[src/rtl/mult_div_unit.sv]
// Iterative multiply/divide unit producing the HI/LO pair, one bit of work per clock.
// Latency: WIDTH RUN cycles + 1 FIX cycle, done in cycle WIDTH+2; divide-by-zero done in cycle 1.
// Backpressure: none; start is ignored while busy, no queueing.
module mult_div_unit #(
   parameter int WIDTH = 32
) (
   input  logic             clk,
   input  logic             reset,
   input  logic             start,
   input  logic             op_div,
   input  logic             sgn,
   input  logic [WIDTH-1:0] a,
   input  logic [WIDTH-1:0] b,
   output logic [WIDTH-1:0] hi,
   output logic [WIDTH-1:0] lo,
   output logic             busy,
   output logic             done,
   output logic             div_zero
);

   localparam int CW = $clog2(WIDTH + 1);

   typedef enum logic [1:0] {IDLE, RUN, FIX, DONE} state_t;

   state_t             state;
   logic [CW-1:0]      cnt;
   logic               op_div_q;
   logic               neg_res;   // product sign (mul) or quotient sign (div)
   logic               neg_rem;   // remainder follows the dividend's sign
   logic [WIDTH-1:0]   opnd;      // |multiplicand| or |divisor|
   logic [2*WIDTH-1:0] acc;       // mul: {partial, multiplier}; div: {remainder, dividend/quotient}

   logic [WIDTH-1:0]   abs_a;
   logic [WIDTH-1:0]   abs_b;
   logic [WIDTH:0]     mul_sum;
   logic [2*WIDTH-1:0] mul_next;
   logic [WIDTH:0]     rem_sh;
   logic               rem_ge;
   logic [WIDTH-1:0]   rem_sub;
   logic [2*WIDTH-1:0] div_next;
   logic [2*WIDTH-1:0] prod_fix;
   logic [WIDTH-1:0]   quo_fix;
   logic [WIDTH-1:0]   rem_fix;

   // Operand magnitudes, one shift-add / restoring-divide step, and final sign correction.
   always_comb begin
      abs_a    = (sgn && a[WIDTH-1]) ? -a : a;
      abs_b    = (sgn && b[WIDTH-1]) ? -b : b;

      // Carry out of the add is kept so the shift never loses the top product bit.
      mul_sum  = {1'b0, acc[2*WIDTH-1:WIDTH]} + (acc[0] ? {1'b0, opnd} : {(WIDTH+1){1'b0}});
      mul_next = {mul_sum, acc[WIDTH-1:1]};

      // Partial remainder can briefly need WIDTH+1 bits after the shift-in.
      rem_sh   = {acc[2*WIDTH-1:WIDTH], acc[WIDTH-1]};
      rem_ge   = (rem_sh >= {1'b0, opnd});
      rem_sub  = rem_sh[WIDTH-1:0] - opnd;
      div_next = {(rem_ge ? rem_sub : rem_sh[WIDTH-1:0]), acc[WIDTH-2:0], rem_ge};

      prod_fix = neg_res ? -acc : acc;
      quo_fix  = neg_res ? -acc[WIDTH-1:0] : acc[WIDTH-1:0];
      rem_fix  = neg_rem ? -acc[2*WIDTH-1:WIDTH] : acc[2*WIDTH-1:WIDTH];
   end

   // Control FSM with registered busy/done/div_zero and the iteration datapath.
   always_ff @(posedge clk) begin
      if (reset) begin
         state    <= IDLE;
         cnt      <= '0;
         op_div_q <= 1'b0;
         neg_res  <= 1'b0;
         neg_rem  <= 1'b0;
         opnd     <= '0;
         acc      <= '0;
         hi       <= '0;
         lo       <= '0;
         busy     <= 1'b0;
         done     <= 1'b0;
         div_zero <= 1'b0;
      end else begin
         done     <= 1'b0;
         div_zero <= 1'b0;
         case (state)
            IDLE, DONE: begin
               state <= IDLE;
               if (start) begin
                  op_div_q <= op_div;
                  neg_res  <= sgn & (a[WIDTH-1] ^ b[WIDTH-1]);
                  neg_rem  <= sgn & a[WIDTH-1];
                  opnd     <= abs_b;
                  acc      <= {{WIDTH{1'b0}}, abs_a};
                  cnt      <= CW'(WIDTH);
                  if (op_div && (b == '0)) begin
                     // No iterations: flag and finish immediately, hi/lo untouched.
                     state    <= DONE;
                     done     <= 1'b1;
                     div_zero <= 1'b1;
                  end else begin
                     state <= RUN;
                     busy  <= 1'b1;
                  end
               end
            end
            RUN: begin
               acc <= op_div_q ? div_next : mul_next;
               cnt <= cnt - 1'b1;
               if (cnt == CW'(1)) begin
                  state <= FIX;
               end
            end
            FIX: begin
               if (op_div_q) begin
                  hi <= rem_fix;
                  lo <= quo_fix;
               end else begin
                  hi <= prod_fix[2*WIDTH-1:WIDTH];
                  lo <= prod_fix[WIDTH-1:0];
               end
               state <= DONE;
               busy  <= 1'b0;
               done  <= 1'b1;
            end
            default: begin
               state <= IDLE;
               busy  <= 1'b0;
            end
         endcase
      end
   end

endmodule
[config.mk]
export PLATFORM = ihp-sg13g2
export DESIGN_NAME = mult_div_unit
export DESIGN_NICKNAME = d
export VERILOG_FILES = /design/src/rtl/mult_div_unit.sv
export SDC_FILE = /design/constraint.sdc
export NUM_CORES = 1
export LEC_CHECK = 0
export BUFFER_PORTS_ARGS = -buffer_cell sg13g2_buf_2
export CORE_ASPECT_RATIO = 1.5
export CORE_MARGIN = 20
export CORE_UTILIZATION = 38
export CTS_CLUSTER_DIAMETER = 80
export DETAILED_ROUTE_END_ITERATION = 8
export HOLD_SLACK_MARGIN = 0.15
export SLEW_MARGIN = 20
export SYNTH_ARGS = -nofsm -noshare
export SYNTH_HDL_FRONTEND = slang
export SYNTH_SLANG_ARGS = --single-unit
[constraint.sdc]
create_clock -name clk -period 7.1 [get_ports clk]
set_clock_uncertainty 0.05 [all_clocks]
set_input_delay 1.42 -clock clk [delete_from_list [all_inputs] [get_ports clk]]
set_output_delay 1.42 -clock clk [all_outputs]
set_load 0.01 [all_outputs]
* Word-level counts from Yosys, hierarchy flattened
Index checks and enable logic that the tools add are counted.
** Operators by class
- Bitwise logic cells :: 4
- Divide/modulo/power cells :: 0
- Order comparisons :: 1
- Shift operators :: 0
- Reduce and logical (&&, ||, !) cells :: 12
- Multipliers :: 0
- Multiplexer cells :: 24
- Add/subtract/negate cells :: 8
- Equal/unequal tests :: 7
** Operators by type and width (count)
- two-way mux 32 bit :: 8
- two-way mux 64 bit :: 3
- negation 32 bit :: 4
- case mux 64 bit (2 select lines) :: 1
- negation 64 bit :: 1
- adder 32 x 32 -> 33 bit :: 1
- greater-or-equal comparator 33 x 32 -> 1 bit :: 1
- logical NOT 32 bit :: 1
- subtractor 32 bit :: 1
- case mux 6 bit (2 select lines) :: 1
- == test 6 x 1 -> 1 bit, second input constant :: 1
- two-way mux 2 bit :: 3
- two-way mux 6 bit :: 1
- != test 2 bit, second input constant :: 3
- case mux 2 bit (3 select lines) :: 1
- subtractor 6 x 1 -> 6 bit, second input constant :: 1
- == test 2 bit, second input constant :: 2
- two-way mux 1 bit :: 4
- case mux 1 bit (2 select lines) :: 2
- AND reduction 2 bit :: 2
- nonzero test 2 bit :: 2
- OR reduction 2 bit :: 2
- logical AND 1 bit :: 3
- AND reduction 3 bit :: 1
- 5 further kinds :: 6
** Storage, ports and cells
- Memories kept :: 0
- Bits in latches :: 0
- Input port bits :: 69
- RAM bits :: 0
- Logic and storage cells :: 68
- ROM bits :: 0
- Output and inout bits :: 67
- Flip-flop bits (word level) :: 174

* Longest topological paths before layout
Gate-level depths: netlist of run 1.
- Depth after elaboration :: 5
- Depth in mapped cells :: 20

* Least setup slack after synthesis of run 1
OpenSTA, ideal clock, no wires.
- Path type :: input to register
- Start :: input port b[1]
- End :: register done
- Arrival :: 3.649 ns
- Setup slack :: 3.275 ns
- Cell stages on the path :: 19
- Cell sequence :: buf_2 or4_1 buf_4 nor4_2 and4_1 buf_2 nand4_1 nor4_2 and4_1 buf_2 nand3_1 nor3_2 nand2b_2 or3_1 buf_4 nor2_2 nand4_1 a21o_1 a21oi_1
** Between the ends
- Longest elaborated chain between the ends :: 5
** Ends and longest elaborated chain
- start, declared :: line 13 : input logic [WIDTH-1:0] b,
- logical NOT 32 bit :: line 93 : if (op_div && (b == '0)) begin
- logical AND 1 bit :: line 93
- two-way mux 1 bit :: line 93
- two-way mux 1 bit :: line 86 : if (start) begin
- case mux 1 bit (2 select lines) :: line 83 : case (state)
- end signal, assigned :: line 78 : done <= 1'b0;
- end signal, assigned :: line 81 : done <= 1'b0;
- end signal, assigned :: line 96 : done <= 1'b1;
- end, declared :: line 17 : output logic done,
Every way passes these cells.
A chain may end at the register's enable or synchronous reset.

* Worst setup path after layout of run 1
- Start :: input port b[0]
- End :: register done
Same word-level chain as after synthesis.

==> impl.org, run 1 <==
** Timing
- RSZ-0062 raised after global routing :: false
- The number of max-slew violations in the final report was 0.
- Post-route fraction of the period consumed by the critical path :: between 50% and 60%
- Final setup violation count :: 0
- Subtracting the final worst setup slack from the clock period gives 3.910 ns.
- Final-layout setup total negative slack :: 0 ns
- The max-fanout violation count was 1.
- Headroom to the max-slew limit came out at between 70% and 80%.
- Post-route worst setup slack :: between 3 and 4 ns
- Slew at the pin with the worst max-slew slack :: a little under 0.6 ns
- Derived from the worst setup path, the maximum achievable clock frequency is about 0.26 GHz.
- The total count of hold-check failures in the final report was 0.

** Power and ir drop
- Total power :: about 3.6 mW
- IR analysis of the VDD net gives a maximum drop of roughly 0.0026 V.
- Total leakage power :: 2598 nW
- Power spread over the standard cell area amounts to between 100 and 150 nW/um^2.

** Critical path
- The worst setup path is of the primary input to flip-flop kind.
- STA classifies the critical path endpoint as a flip-flop.
- The setup check on the worst reg-to-reg path leaves a slack of roughly 3.4 ns.
- Of all nets on the critical path, the largest fanout is 5.
- Setup crit start kind :: primary input
- Among all stages on the critical path, the largest delay is contributed by nor4_2.
- Together, buffers and inverters on the worst path number 1.
- The cell family contributing the most delay on the critical path is simple AND/OR/NAND/NOR gates.
- The critical path goes through buf_2, or4_1, nor4_2, and4_1, nand4_1, nor4_2, and4_1, nand3_1, nor3_2, nand2b_2, or3_1, nor2_2, nand4_1, a21o_1, a21oi_1.
- Measured in cells, the most critical reg-to-reg path has a length of 18.
- Highest cell delay on the worst timing path :: around 0.31 ns
- Reg2Reg Launch Point :: acc[0]$_SDFFE_PP0P_
- CP required :: between 7 and 8 ns
- Data arrival time of the worst path :: 4.03 ns
- The endpoint identified for the worst register-to-register timing path is acc[63]$_SDFFE_PP0P_.

** Clocking
- Cts-stage hold buffer count :: 0
- Once the clock tree was built, the resizer swapped 0 gates to a different size.
- TritonCTS built the clock tree.
- Clock network latency to the later pin of the worst-skew pair :: about 0.30 ns
- The longest clock path from root to sink contains 3 buffers.
- Clock transition at the register clock pins on the worst setup and hold paths after CTS :: ~0.020 ns
- Once the clock tree was built, the setup fixing pass inserted 0 buffers.
- The H-tree generated during clock tree synthesis spans 5 levels.
- The number of clock buffers added by TritonCTS is 49.
- Clock tree synthesis found a total of 174 sinks.
- The root buffer cell chosen for the clock tree is buf_16.

** Yosys
- The number of different library cells used by synthesis comes to 36.
- Most used DFF post-synth :: dfrbpq_1
- In the synthesized netlist, the number of instances is ~2200.
- The biggest area contributor in the post-synthesis netlist is dfrbpq_1.
- In this run the biggest area consumer among cell types represents between 30 and 40% of the synthesized area.
- The cell area that synthesis handed to floorplanning was between 20000 and 30000 sq um.
- Sequential cell area fraction in the yosys report :: roughly 31%
- Averaged over all synthesized cells, the footprint is approximately 12 sq um.
- Register bit total from synthesis :: roughly 170
- Dominant cells by area after synthesis :: dfrbpq_1 (31%), nor2_1 (9.0%), xnor2_1 (9.0%), o21ai_1 (6.7%), buf_1 (6.5%)
- Yosys warnings :: 1

** Drt
- Post-Route WL :: approximately 67000 microns
- After detailed routing, the number of remaining DRC violations is 0.
- The first TritonRoute pass finished after 5 iterations.
- Once detail routing completed, the nets flagged for antenna violations numbered 0.
- Via count normalized by instance count :: approximately 6.3
- After the first detailed-routing iteration, the DRC count stood at about 1000.
- For this block, the via count after detailed routing is 15662.
- After detailed routing, the average wire length per cell comes to roughly 27 microns.

** Finish
- In the final layout, flip-flops and latches occupy 8524 sq um.
- For this run, the post-layout net count is roughly 2600.
- Layout cell share with drive strength beyond 1 :: between 7 and 8%
- Most common cell after layout, fill and taps aside :: nor2_1
- Compared with the post-synthesis result, the final layout area differs by 14.82%.
- Area used by multi-input combinational logic :: roughly 16000 sq um
- Filler cell count in the final layout :: 4537
- The finished cells cover 31460 sq um.
- The library cells used most frequently in the layout, excluding fill and tap cells, are nor2_1 (341), nand2_1 (230), o21ai_1 (201).
- Final cell count without fillers :: between 2000 and 3000
- Antenna fix cells :: 0

** Min path
- In this run the worst hold path is classified as flip-flop to flip-flop.
- In this run the most critical hold path is launched from hi[28]$_SDFFE_PP0P_.
- Depth of the worst hold-timing path :: 2
- The worst hold path terminates at hi[28]$_SDFFE_PP0P_.

** Flow run
- The tool flagged a number of max-cap violations equal to 0.

** Global route
- First-pass GRT wire length :: around 100000 microns
- For this run, the total global-route usage over all layers was measured as under 10%.
- Largest net degree at the start of global routing :: 17
- Number of global-route vias before repair :: 15094
- Remaining global-route overflow :: 0
- The initial antenna violation count is 0.

** Placement
- Dpl ws :: around 2.9 ns
- Post-placement cell count :: 2441
- Port buffering added 135 buffers.
- Once detailed placement completed, the half-perimeter wirelength came to 54330 microns.
- Standard cell area after detailed placement :: approximately 29000 sq um
- RePlAce Congestion :: roughly 0.56

** Run status
- The final reports fail on max-fanout violations.
- Result of the run :: finished, violations left

** Floorplan
- The die is roughly 260 microns wide.
- Die area :: between 90000 and 100000 sq um
- The initialized floorplan defines 86 standard-cell rows.
- Taps Inserted :: 0
- During I/O placement, the number of pins put on the boundary was 136.
- Area of the placeable core :: slightly above 70000 sq um
- For this configuration, the core starts out at a cell density of 38.51%.
- Die extent in y :: 368.9 microns
## synthesized netlist by cell type (41+ instances only)
master / n
nor3_1: 120
buf_1: 244
a21oi_1: 179
nand2_1: 230
dfrbpq_1: 174
nand2b_1: 43
inv_1: 73
nor2_1: 341
xnor2_1: 169
xor2_1: 69
nand3_1: 61
nor2b_1: 41
o21ai_1: 201
a22oi_1: 51
## final cells by class
| cell class | instances | area share, % |
|---|---|---|
| flip-flops and latches | 174 | 27.09 |
| tie cells | 174 | 4.014 |
| inverters | 73 | 1.263 |
| repair buffers | 320 | 8.160 |
| clock buffers | 49 | 7.065 |
| multi-input cells | 1700 | 52.16 |
| clock inverters | 14 | 0.2422 |
## through the flow
stage / hold WS [ns] / utilization (%)
finish: 0.2374 / 44.22
floorplan: 0.2277 / -
global route: 0.2578 / 44.22
global placement: 0.2302 / 40.99
detailed placement: 0.2364 / 40.99
CTS: 0.2434 / 44.22
## logic make-up (layout without fill, tap and decap cells)
kind of cell           Yosys count  count (layout)  synth area share, %
buffers and inverters          342             456                8.973
multiplexers                    10              10               0.6622
AO/OA/AOI/OAI                  470             470                16.53
flip-flops                     174             174                31.11
other                            1             174              0.02649
XOR/XNOR                       238             238                12.61
AND/OR/NAND/NOR                982             982                30.08
## where the power goes
group / total, mW / switching (mW) / internal (mW)
combinational: 0.641 / 0.405 / 0.235
clock: 1.41 / 0.404 / 1.01
sequential: 1.53 / 0.0713 / 1.46
total: 3.58 / 0.880 / 2.70
## worst register-to-register path: cells and delay by family, from the launching register on
family | cells | stage delay [ns]
and+or+nand+nor | 6 | 1.23
AOI/OAI and AO/OA | 7 | 0.97
buffers and inverters | 4 | 0.89
DFF | 1 | 0.31
xor gates and xnor gates | 1 | 0.12
## routing by layer
metal   wire (microns)  GRT usage, %  vias up
Metal3           27820         13.33      681
Metal1               -             -     7827
Metal5              18             0        -
Metal4            4608        0.4867        5
Metal2           34450         24.13     7149
## sequential cells by signal, summed over array words and instances (netlist names)
| name | count |
|---|---|
| acc | 64 |
| hi | 32 |
| lo | 32 |
| opnd | 32 |
| cnt | 6 |
| state | 2 |
| busy | 1 |
| div_zero | 1 |
| done | 1 |
| neg_rem | 1 |
| neg_res | 1 |
| op_div_q | 1 |
## worst max path at each step
stage	start	to	slack [ns]	cells past startpoint
after detailed placement	b[0]	done$_SDFF_PP0_	2.86	15
after floorplan	b[1]	done$_SDFF_PP0_	3.28	19
after global placement	b[0]	done$_SDFF_PP0_	2.90	15
after global routing	b[0]	done$_SDFF_PP0_	2.97	15
final	b[0]	done$_SDFF_PP0_	3.19	15
after CTS	b[0]	done$_SDFF_PP0_	3.18	15
Note: power is estimated with default switching activity, not from simulation.
==> run 2, diff against run 1 <==
--- a/config.mk
+++ b/config.mk
@@ -5,6 +5,7 @@
 export SDC_FILE = /design/constraint.sdc
 export NUM_CORES = 1
 export LEC_CHECK = 0
+export ABC_AREA = 1
 export BUFFER_PORTS_ARGS = -buffer_cell sg13g2_buf_2
 export CORE_ASPECT_RATIO = 1.5
 export CORE_MARGIN = 20
==> constraint.sdc (replaced) <==
create_clock -name clk -period 3.5 [get_ports clk]
set_clock_uncertainty 0.05 [all_clocks]
set_input_delay 0.7 -clock clk [delete_from_list [all_inputs] [get_ports clk]]
set_output_delay 0.7 -clock clk [all_outputs]
set_load 0.01 [all_outputs]
==> impl.org, run 2 <==
** Global route
- Number of global-route vias before repair :: approximately 15000
- For this run, global-route usage on Metal4 was measured as less than 1%.
- Largest net degree at the start of global routing :: 17
- Global-route Metal3 utilization :: about 14%
- Number of antenna violations at the first check in global routing :: 0
- For this run the aggregate overflow at the end of global routing stands at 0.
- First-pass GRT wire length :: roughly 100000 microns
- GR Metal2 Demand/Resource :: between 20% and 30%
- Most congested layer reported by global routing :: Metal2
- For this run, the total global-route usage over all layers was measured as ~9.6%.

** Finish
- Final cell count without fillers :: ~2800
- Layout cell share with drive strength beyond 1 :: between 15 and 20%
- Most common cell after layout, fill and taps aside :: buf_1
- Area used by multi-input combinational logic :: around 14000 sq um
- The area growth from synthesis to layout is 35.87%.
- Summing all flip-flop and latch instances after layout gives 8531 sq um.
- The repair_antennas step left the layout with diodes totalling 0.
- The register with the most flip-flops in the final layout is acc.
- The filler cells instantiated in the layout total between 3000 and 4000.
- Leading cell types in the layout, fill and taps excluded :: buf_1 (554), nand2_1 (279), a21oi_1 (182)
- The final layout contains about 2800 nets.
- The register with the most flip-flops in the layout has 64 of them.

** Min path
- The worst hold path passes through 2 cells.
- Worst min-delay path category :: flip-flop to flip-flop

** Yosys
- For this run, the number of Yosys warnings is 1.
- Counting every instance in the synthesized netlist gives approximately 2000.
- The most common cell in the synthesized netlist is nand2_1.
- Sequential cell area fraction in the yosys report :: roughly a third
- A synthesized cell averages between 10 and 15 sq um.
- Dominant cells by area after synthesis :: dfrbpq_1 (34%), nand2_1 (9.9%), a21oi_1 (7.7%), xnor2_1 (6.2%), o21ai_1 (5.5%)
- Sorting the synthesized cells by how often they occur yields nand2_1 (340), a21oi_1 (211), dfrbpq_1 (174).
- Cell taking the most area after synthesis :: dfrbpq_1
- Share of Yosys cell area claimed by the top area cell type :: about 34%
- Register bit total from synthesis :: between 150 and 200
- The cell area that synthesis handed to floorplanning was around 25000 sq um.
- Most used DFF post-synth :: dfrbpq_1
- Distinct cells, synth :: 36

** Drt
- Via count normalized by instance count :: 5.793
- Detailed routing inserted a total of between 15000 and 20000 vias.
- The first detailed-routing pass took 5 iterations.
- The final layout contains routed wiring with a total length of ~70000 microns.
- DRT antenna net count :: 0
- # DRC :: 0
- DRC violation total after the first TritonRoute iteration :: around 1100
- Dividing the detail-routed wire length by the instance count gives 24.69 microns.

** Timing
- Setup violations remaining at the end of the flow were counted as between 70 and 80.
- Across all setup checks in the final design, the least slack found is -0.6543 ns.
- Setup repair after global routing could not meet its margin everywhere.
- Hold is met by between 0.2 and 0.3 ns.
- Post-route fraction of the period consumed by the critical path :: 118.7%
- The total count of hold-check failures in the final report came to 0.
- The smallest clock period supported by the final layout is computed as ~4.2 ns.
- Pins over their fanout limit :: 1
- Timing would allow up to ~0.24 GHz.
- The number of max-slew violations in the final report is 0.
- For the pin with the worst max-slew slack, the measured transition is about 0.55 ns.
- Worst relative slew slack :: ~78%

** Critical path
- The number of cells on the worst reg-to-reg path is 36.
- Highest cell delay on the worst timing path :: roughly 0.14 ns
- Sort of element at the end of the critical path :: flip-flop
- By instance count, the cell type seen most on the critical path is buf_1.
- Setup crit start kind :: primary input
- STA puts the critical path data required time at between 3 and 4 ns.
- Data arrival time of the worst path :: 4.27 ns
- CP max FO :: 2
- For this design, the slowest cell found on the critical path is xor2_1.
- The critical path in this run is classified as primary input to flip-flop.

** Clocking
- The number of clock buffers added by TritonCTS is between 40 and 50.
- In this run, post-CTS hold repair placed 0 buffers.
- Clock transition at the register clock pins on the worst setup and hold paths after CTS :: ~0.02 ns
- In this run the clock root is driven by a buf_16.
- In this run the number of H-tree levels came out at 5.
- TritonCTS built the clock tree.
- The clock reaches the later pin of the worst-skew pair after between 0.2 and 0.3 ns.
- The clock net in this run drives a total of 174 sinks.
- The clock passes through at most 3 buffers.

** Floorplan
- For this configuration, the core starts out at a cell density of between 30% and 40%.
- Row generation in the floorplan step produced 82 rows.
- Die area :: 88090 sq um
- For this floorplan the total number of well-tap instances is 0.
- The die is about 350 microns tall.
- Top-Level Pins :: 136
- The core region is around 65000 sq um.
- Die X-Extent :: about 250 microns

** Power and ir drop
- Total power divided by cell area :: between 200 and 250 nW/um^2
- The analysis attributes to cell leakage a power of 2124 nW.
- The worst-case IR drop observed on VDD is approximately 0.020 V.

** Placement
- Dpl ws :: -0.6622 ns
- RePlAce Congestion :: slightly above 0.5
- Port buffer count :: about 140
- Post-placement cell count :: between 2000 and 2500
- DP HPWL :: between 40000 and 50000 microns

** Flow run
- Maximum Capacitance Violations :: 0

** Run status
- The run finished, with violations left.
- The final reports fail on max-fanout violations, negative setup slack.
## run 2: final timing paths
path                                to                start  slack, ns
setup reg to reg   hi[29]$_SDFFE_PP0P_  acc[0]$_SDFFE_PP0P_      -0.31
setup / recovery  opnd[4]$_SDFFE_PP0P_                 b[1]      -0.65
hold reg to reg     lo[9]$_SDFFE_PP0P_   lo[9]$_SDFFE_PP0P_       0.26
hold / removal      lo[9]$_SDFFE_PP0P_   lo[9]$_SDFFE_PP0P_       0.26
## run 2: routing by layer
layer,vias to the layer above,routed length [microns],share of wire [%]
Metal1,8109,-,-
Metal2,7260,35140,51
Metal3,767,28200,41
Metal4,8,5415,7.9
Metal5,-,62,0.090
## run 2: layout make-up
type,count,share of cell area [%]
multi-input combinational,1443,41.88
sequential,174,25.20
timing repair buffer,749,19.07
clock buffer,49,6.564
tie,174,3.730
inverter,184,3.338
clock inverter,14,0.2251
## run 2: worst max-delay path: cells and delay by family
| family | cells | cell delay (ns) |
|---|---|---|
| AO/OA/AOI/OAI | 1 | 0.08 |
| XOR/XNOR | 1 | 0.14 |
| buffers and inverters | 42 | 3.12 |
| AND/OR/NAND/NOR | 3 | 0.27 |
## run 2: cell families (layout without fill, tap and decap cells)
group | after synthesis | in the layout | synth area share [%]
AO/OA/AOI/OAI | 487 | 487 | 19.20
XOR/XNOR | 132 | 132 | 7.689
buffers and inverters | 352 | 996 | 10.62
flip-flops | 174 | 174 | 34.21
multiplexers | 1 | 1 | 0.07282
other | 1 | 174 | 0.02913
AND/OR/NAND/NOR | 823 | 823 | 28.17
## run 2: power by group
part / internal [mW] / total [mW] / switching (mW)
registers: 2.99 / 3.12 / 0.129
logic: 0.652 / 1.60 / 0.952
clock network: 2.04 / 2.88 / 0.835
total: 5.69 / 7.61 / 1.92
## run 2: what timing repair did
item / 4_1_cts / 5_1_grt
gates resized for setup: 39 / 165
setup endpoints to repair: 64 / 80
hold endpoints to repair: 0 / 0
cloned: 0 / 0
pin swaps: 7 / 79
setup buffers: 230 / 189
## run 2: per-stage QoR
stage | utilization [%] | setup TNS, ns | instance area, sq um | power, mW
2_1_floorplan | - | 0 | 26180 | 4.024
3_5_place_dp | 43.26 | -8.801 | 28000 | 4.472
5_1_grt | 52.32 | -35.53 | 33860 | 7.902
3_3_place_gp | 43.26 | -5.566 | 28000 | 4.442
6_report | 52.32 | -11.06 | 33860 | 7.605
4_1_cts | 49.69 | -1.386 | 32160 | 7.451
==> run 3, diff against run 2 <==
--- a/config.mk
+++ b/config.mk
@@ -12,6 +12,7 @@
 export CORE_UTILIZATION = 38
 export CTS_CLUSTER_DIAMETER = 80
 export DETAILED_ROUTE_END_ITERATION = 8
+export GPL_TIMING_DRIVEN = 0
 export HOLD_SLACK_MARGIN = 0.15
 export SLEW_MARGIN = 20
 export SYNTH_ARGS = -nofsm -noshare
==> constraint.sdc (replaced) <==
create_clock -name clk -period 3.5 [get_ports clk]
set_clock_uncertainty 0.05 [all_clocks]
set_input_delay 0.7 -clock clk [delete_from_list [all_inputs] [get_ports clk]]
set_output_delay 0.7 -clock clk [all_outputs]
set_load 0.1 [all_outputs]
==> impl.org, run 3 (synthesis results as in run 2) <==
** Global route
- Total global routing track utilization :: around an eighth
- The total overflow left after global routing is 0.
- Entering global routing, the biggest net connects 17 pins.
- The initial antenna violation count was 0.
- Number of global-route vias before repair :: roughly 16000
- First-pass GRT wire length :: between 100000 and 150000 microns

** Timing
- Slew at the pin with the worst max-slew slack :: between 0.4 and 0.5 ns
- The total count of hold-check failures in the final report was 0.
- Worst relative slew slack :: 81.99%
- Post-route worst setup slack :: -0.5444 ns
- Pins Over Slew Limit :: 0
- Max frequency :: around 0.25 GHz
- Setup violations remaining at the end of the flow were counted as 75.
- Post-route fraction of the period consumed by the critical path :: 115.6%
- RSZ-0062 raised after global routing :: true
- The max-fanout violation count was 1.
- The smallest clock period supported by the final layout is computed as ~4.0 ns.

** Power and ir drop
- Design internal power :: between 5 and 6 mW
- After layout, the design draws a total of between 8 and 9 mW.
- Total power divided by cell area :: between 200 and 250 nW/um^2
- Net switching power :: about 2.4 mW
- Share of power burned in combinational logic :: 27.9%
- Maximum resistive drop on vdd :: 0.005840 V
- Share of total power consumed by net switching :: slightly below 30%
- Of the total power, the clock network draws roughly a third.
- Registers are responsible for approximately 37% of the overall power.
- Total leakage power :: between 2000 and 2500 nW

** Finish
- The library cell used most frequently in the layout, excluding fill and tap cells, is buf_1.
- Share of the core filled with cells :: a little over half
- Area growth, synth to finish :: 38.16%
- Filler cell count in the final layout :: about 3800
- Max reg flops :: 64
- Layout cell share with drive strength beyond 1 :: 16.91%
- Area taken by flip-flops and latches :: ~8500 sq um
- Nets :: roughly 2900
- Ranked by flip-flop count, first place goes to acc.
- Leading cell types in the layout, fill and taps excluded :: buf_1 (577), nand2_1 (286), a21oi_1 (187)
- Area used by multi-input combinational logic :: 14140 sq um

** Drt
- Via count normalized by instance count :: a little over 6
- # DRC :: 0
- DRT antenna net count :: 0
- DRC violation total after the first TritonRoute iteration :: ~1400
- Length of the first detailed-routing pass in iterations :: 5
- Wires add up to about 83000 microns.
- Routed via count :: ~17000
- Avg WL per Cell :: 29.44 microns

** Critical path
- Worst setup path startpoint :: acc[31]$_SDFFE_PP0P_
- STA puts the critical path data arrival time at between 4 and 5 ns.
- Setup slack on the worst flop-to-flop path :: -0.54 ns
- Worst reg-to-reg path cell count :: 43
- CP required :: 3.49 ns
- Reg-to-reg endpoint :: acc[0]$_SDFFE_PP0P_
- CP max FO :: 4
- The worst setup path is captured at a flip-flop.
- Most frequent CP cell :: nand2_2
- Highest cell delay on the worst timing path :: a little under 0.4 ns
- Last element of the critical path :: acc[0]$_SDFFE_PP0P_
- The worst register-to-register path begins at acc[31]$_SDFFE_PP0P_.
- On the critical path, the stage with the largest delay is an instance of a221oi_1.
- The worst setup path is of the flip-flop to flip-flop kind.
- STA classifies the critical path startpoint as a flip-flop.

** Min path
- In this run the worst hold path is classified as flip-flop to flip-flop.

** Placement
- Dpl ws :: -1.059 ns
- RePlAce Congestion :: 0.5153
- Port buffer count :: roughly 130
- DP HPWL :: 61260 microns

** Floorplan
- The core region is between 60000 and 70000 sq um.
- # rows :: about 80
- The initial utilization of the core area, before any placement, comes to about two fifths.
- Die extent in y :: around 350 microns
- Die area :: around 88000 sq um
- Across the placement rows, the number of tap cells is 0.
- Top-Level Pins :: about 140
- From left edge to right edge, the die measures 249.1 microns.

** Clocking
- In this run, CTS created clock tree buffers numbering 49.
- Max Root-Sink Buffers :: 3
- The tree is rooted in a buf_16.
- At the later pin of the worst-skew pair, clock insertion delay measures roughly 0.3 ns.
- The tree built by TritonCTS fans out to around 170 sinks.
- TritonCTS built the clock tree.
- The H-tree was split into 5 levels.
- Clock transition at the register clock pins on the worst setup and hold paths after CTS :: roughly 0.020 ns
- Cts-stage hold buffer count :: 0

** Run status
- The final reports fail on max-fanout violations, negative setup slack.
- The run finished, with violations left.

** Flow run
- Maximum Capacitance Violations :: 0
-- run 3: repair_timing --
item	in CTS	in global routing
gates cloned	0	0
endpoints found under the setup margin	67	81
setup buffers	291	215
gates resized for setup	85	135
pin swaps	43	117
-- run 3: per-stage QoR --
stage	cell area, sq um	setup TNS [ns]	hold WS [ns]	std cells
2_1_floorplan	26180	0	0.2343	2143
3_3_place_gp	27370	-14.05	0.2448	2275
3_5_place_dp	28110	-35.02	0.2518	2376
4_1_cts	32990	-11.60	0.2592	2728
5_1_grt	34420	-43.16	0.2740	2821
6_report	34430	-20.97	0.2545	2822
-- run 3: how the worst min path moves through the flow --
stage | from | endpoint | slack (ns) | cells past startpoint
global placement | cnt[5]$_SDFFE_PP0P_ | cnt[5]$_SDFFE_PP0P_ | 0.24 | 2
finish | lo[8]$_SDFFE_PP0P_ | lo[8]$_SDFFE_PP0P_ | 0.25 | 2
global route | lo[8]$_SDFFE_PP0P_ | lo[8]$_SDFFE_PP0P_ | 0.27 | 2
floorplan | cnt[5]$_SDFFE_PP0P_ | cnt[5]$_SDFFE_PP0P_ | 0.23 | 2
detailed placement | hi[20]$_SDFFE_PP0P_ | hi[20]$_SDFFE_PP0P_ | 0.25 | 2
CTS | lo[12]$_SDFFE_PP0P_ | lo[12]$_SDFFE_PP0P_ | 0.26 | 2
-- run 3: metal layers --
| metal | GRT usage, % | share of wire [%] | up-vias | routed length [microns] |
|---|---|---|---|---|
| Metal1 | - | - | 8210 | - |
| Metal2 | 30.21 | 47 | 7808 | 39050 |
| Metal3 | 16.40 | 39 | 1229 | 32220 |
| Metal4 | 3.056 | 14 | 20 | 11700 |
| Metal5 | 0 | 0.13 | - | 109 |
-- run 3: layout make-up --
type	count	share of cell area, %
diodes	1	0.01581
plain buffers	160	4.411
clock inverters	14	0.2213
repair buffers	623	16.08
inverters	184	3.294
clock buffers	49	6.456
tie cells	174	3.668
flip-flops and latches	174	24.79
multi-input cells	1443	41.06
-- run 3: power groups by stage --
| stage | Clock, mW | Combinational, mW | Sequential, mW |
|---|---|---|---|
| final | 2.87 | 2.30 | 3.08 |
| after global routing | 2.97 | 2.47 | 3.10 |
| after CTS | 2.88 | 2.11 | 3.08 |
| after detailed placement | 0 | 1.79 | 3.09 |
| after global placement | 0 | 1.66 | 3.09 |
| after floorplan | 0 | 0.937 | 3.36 |
-- run 3: worst max-delay path, delay by kind of cell (launching register included) --
kind	cells	cell delay (ns)
buf+inv	8	0.61
compound gates	3	0.53
flops	1	0.20
simple gates	32	2.38
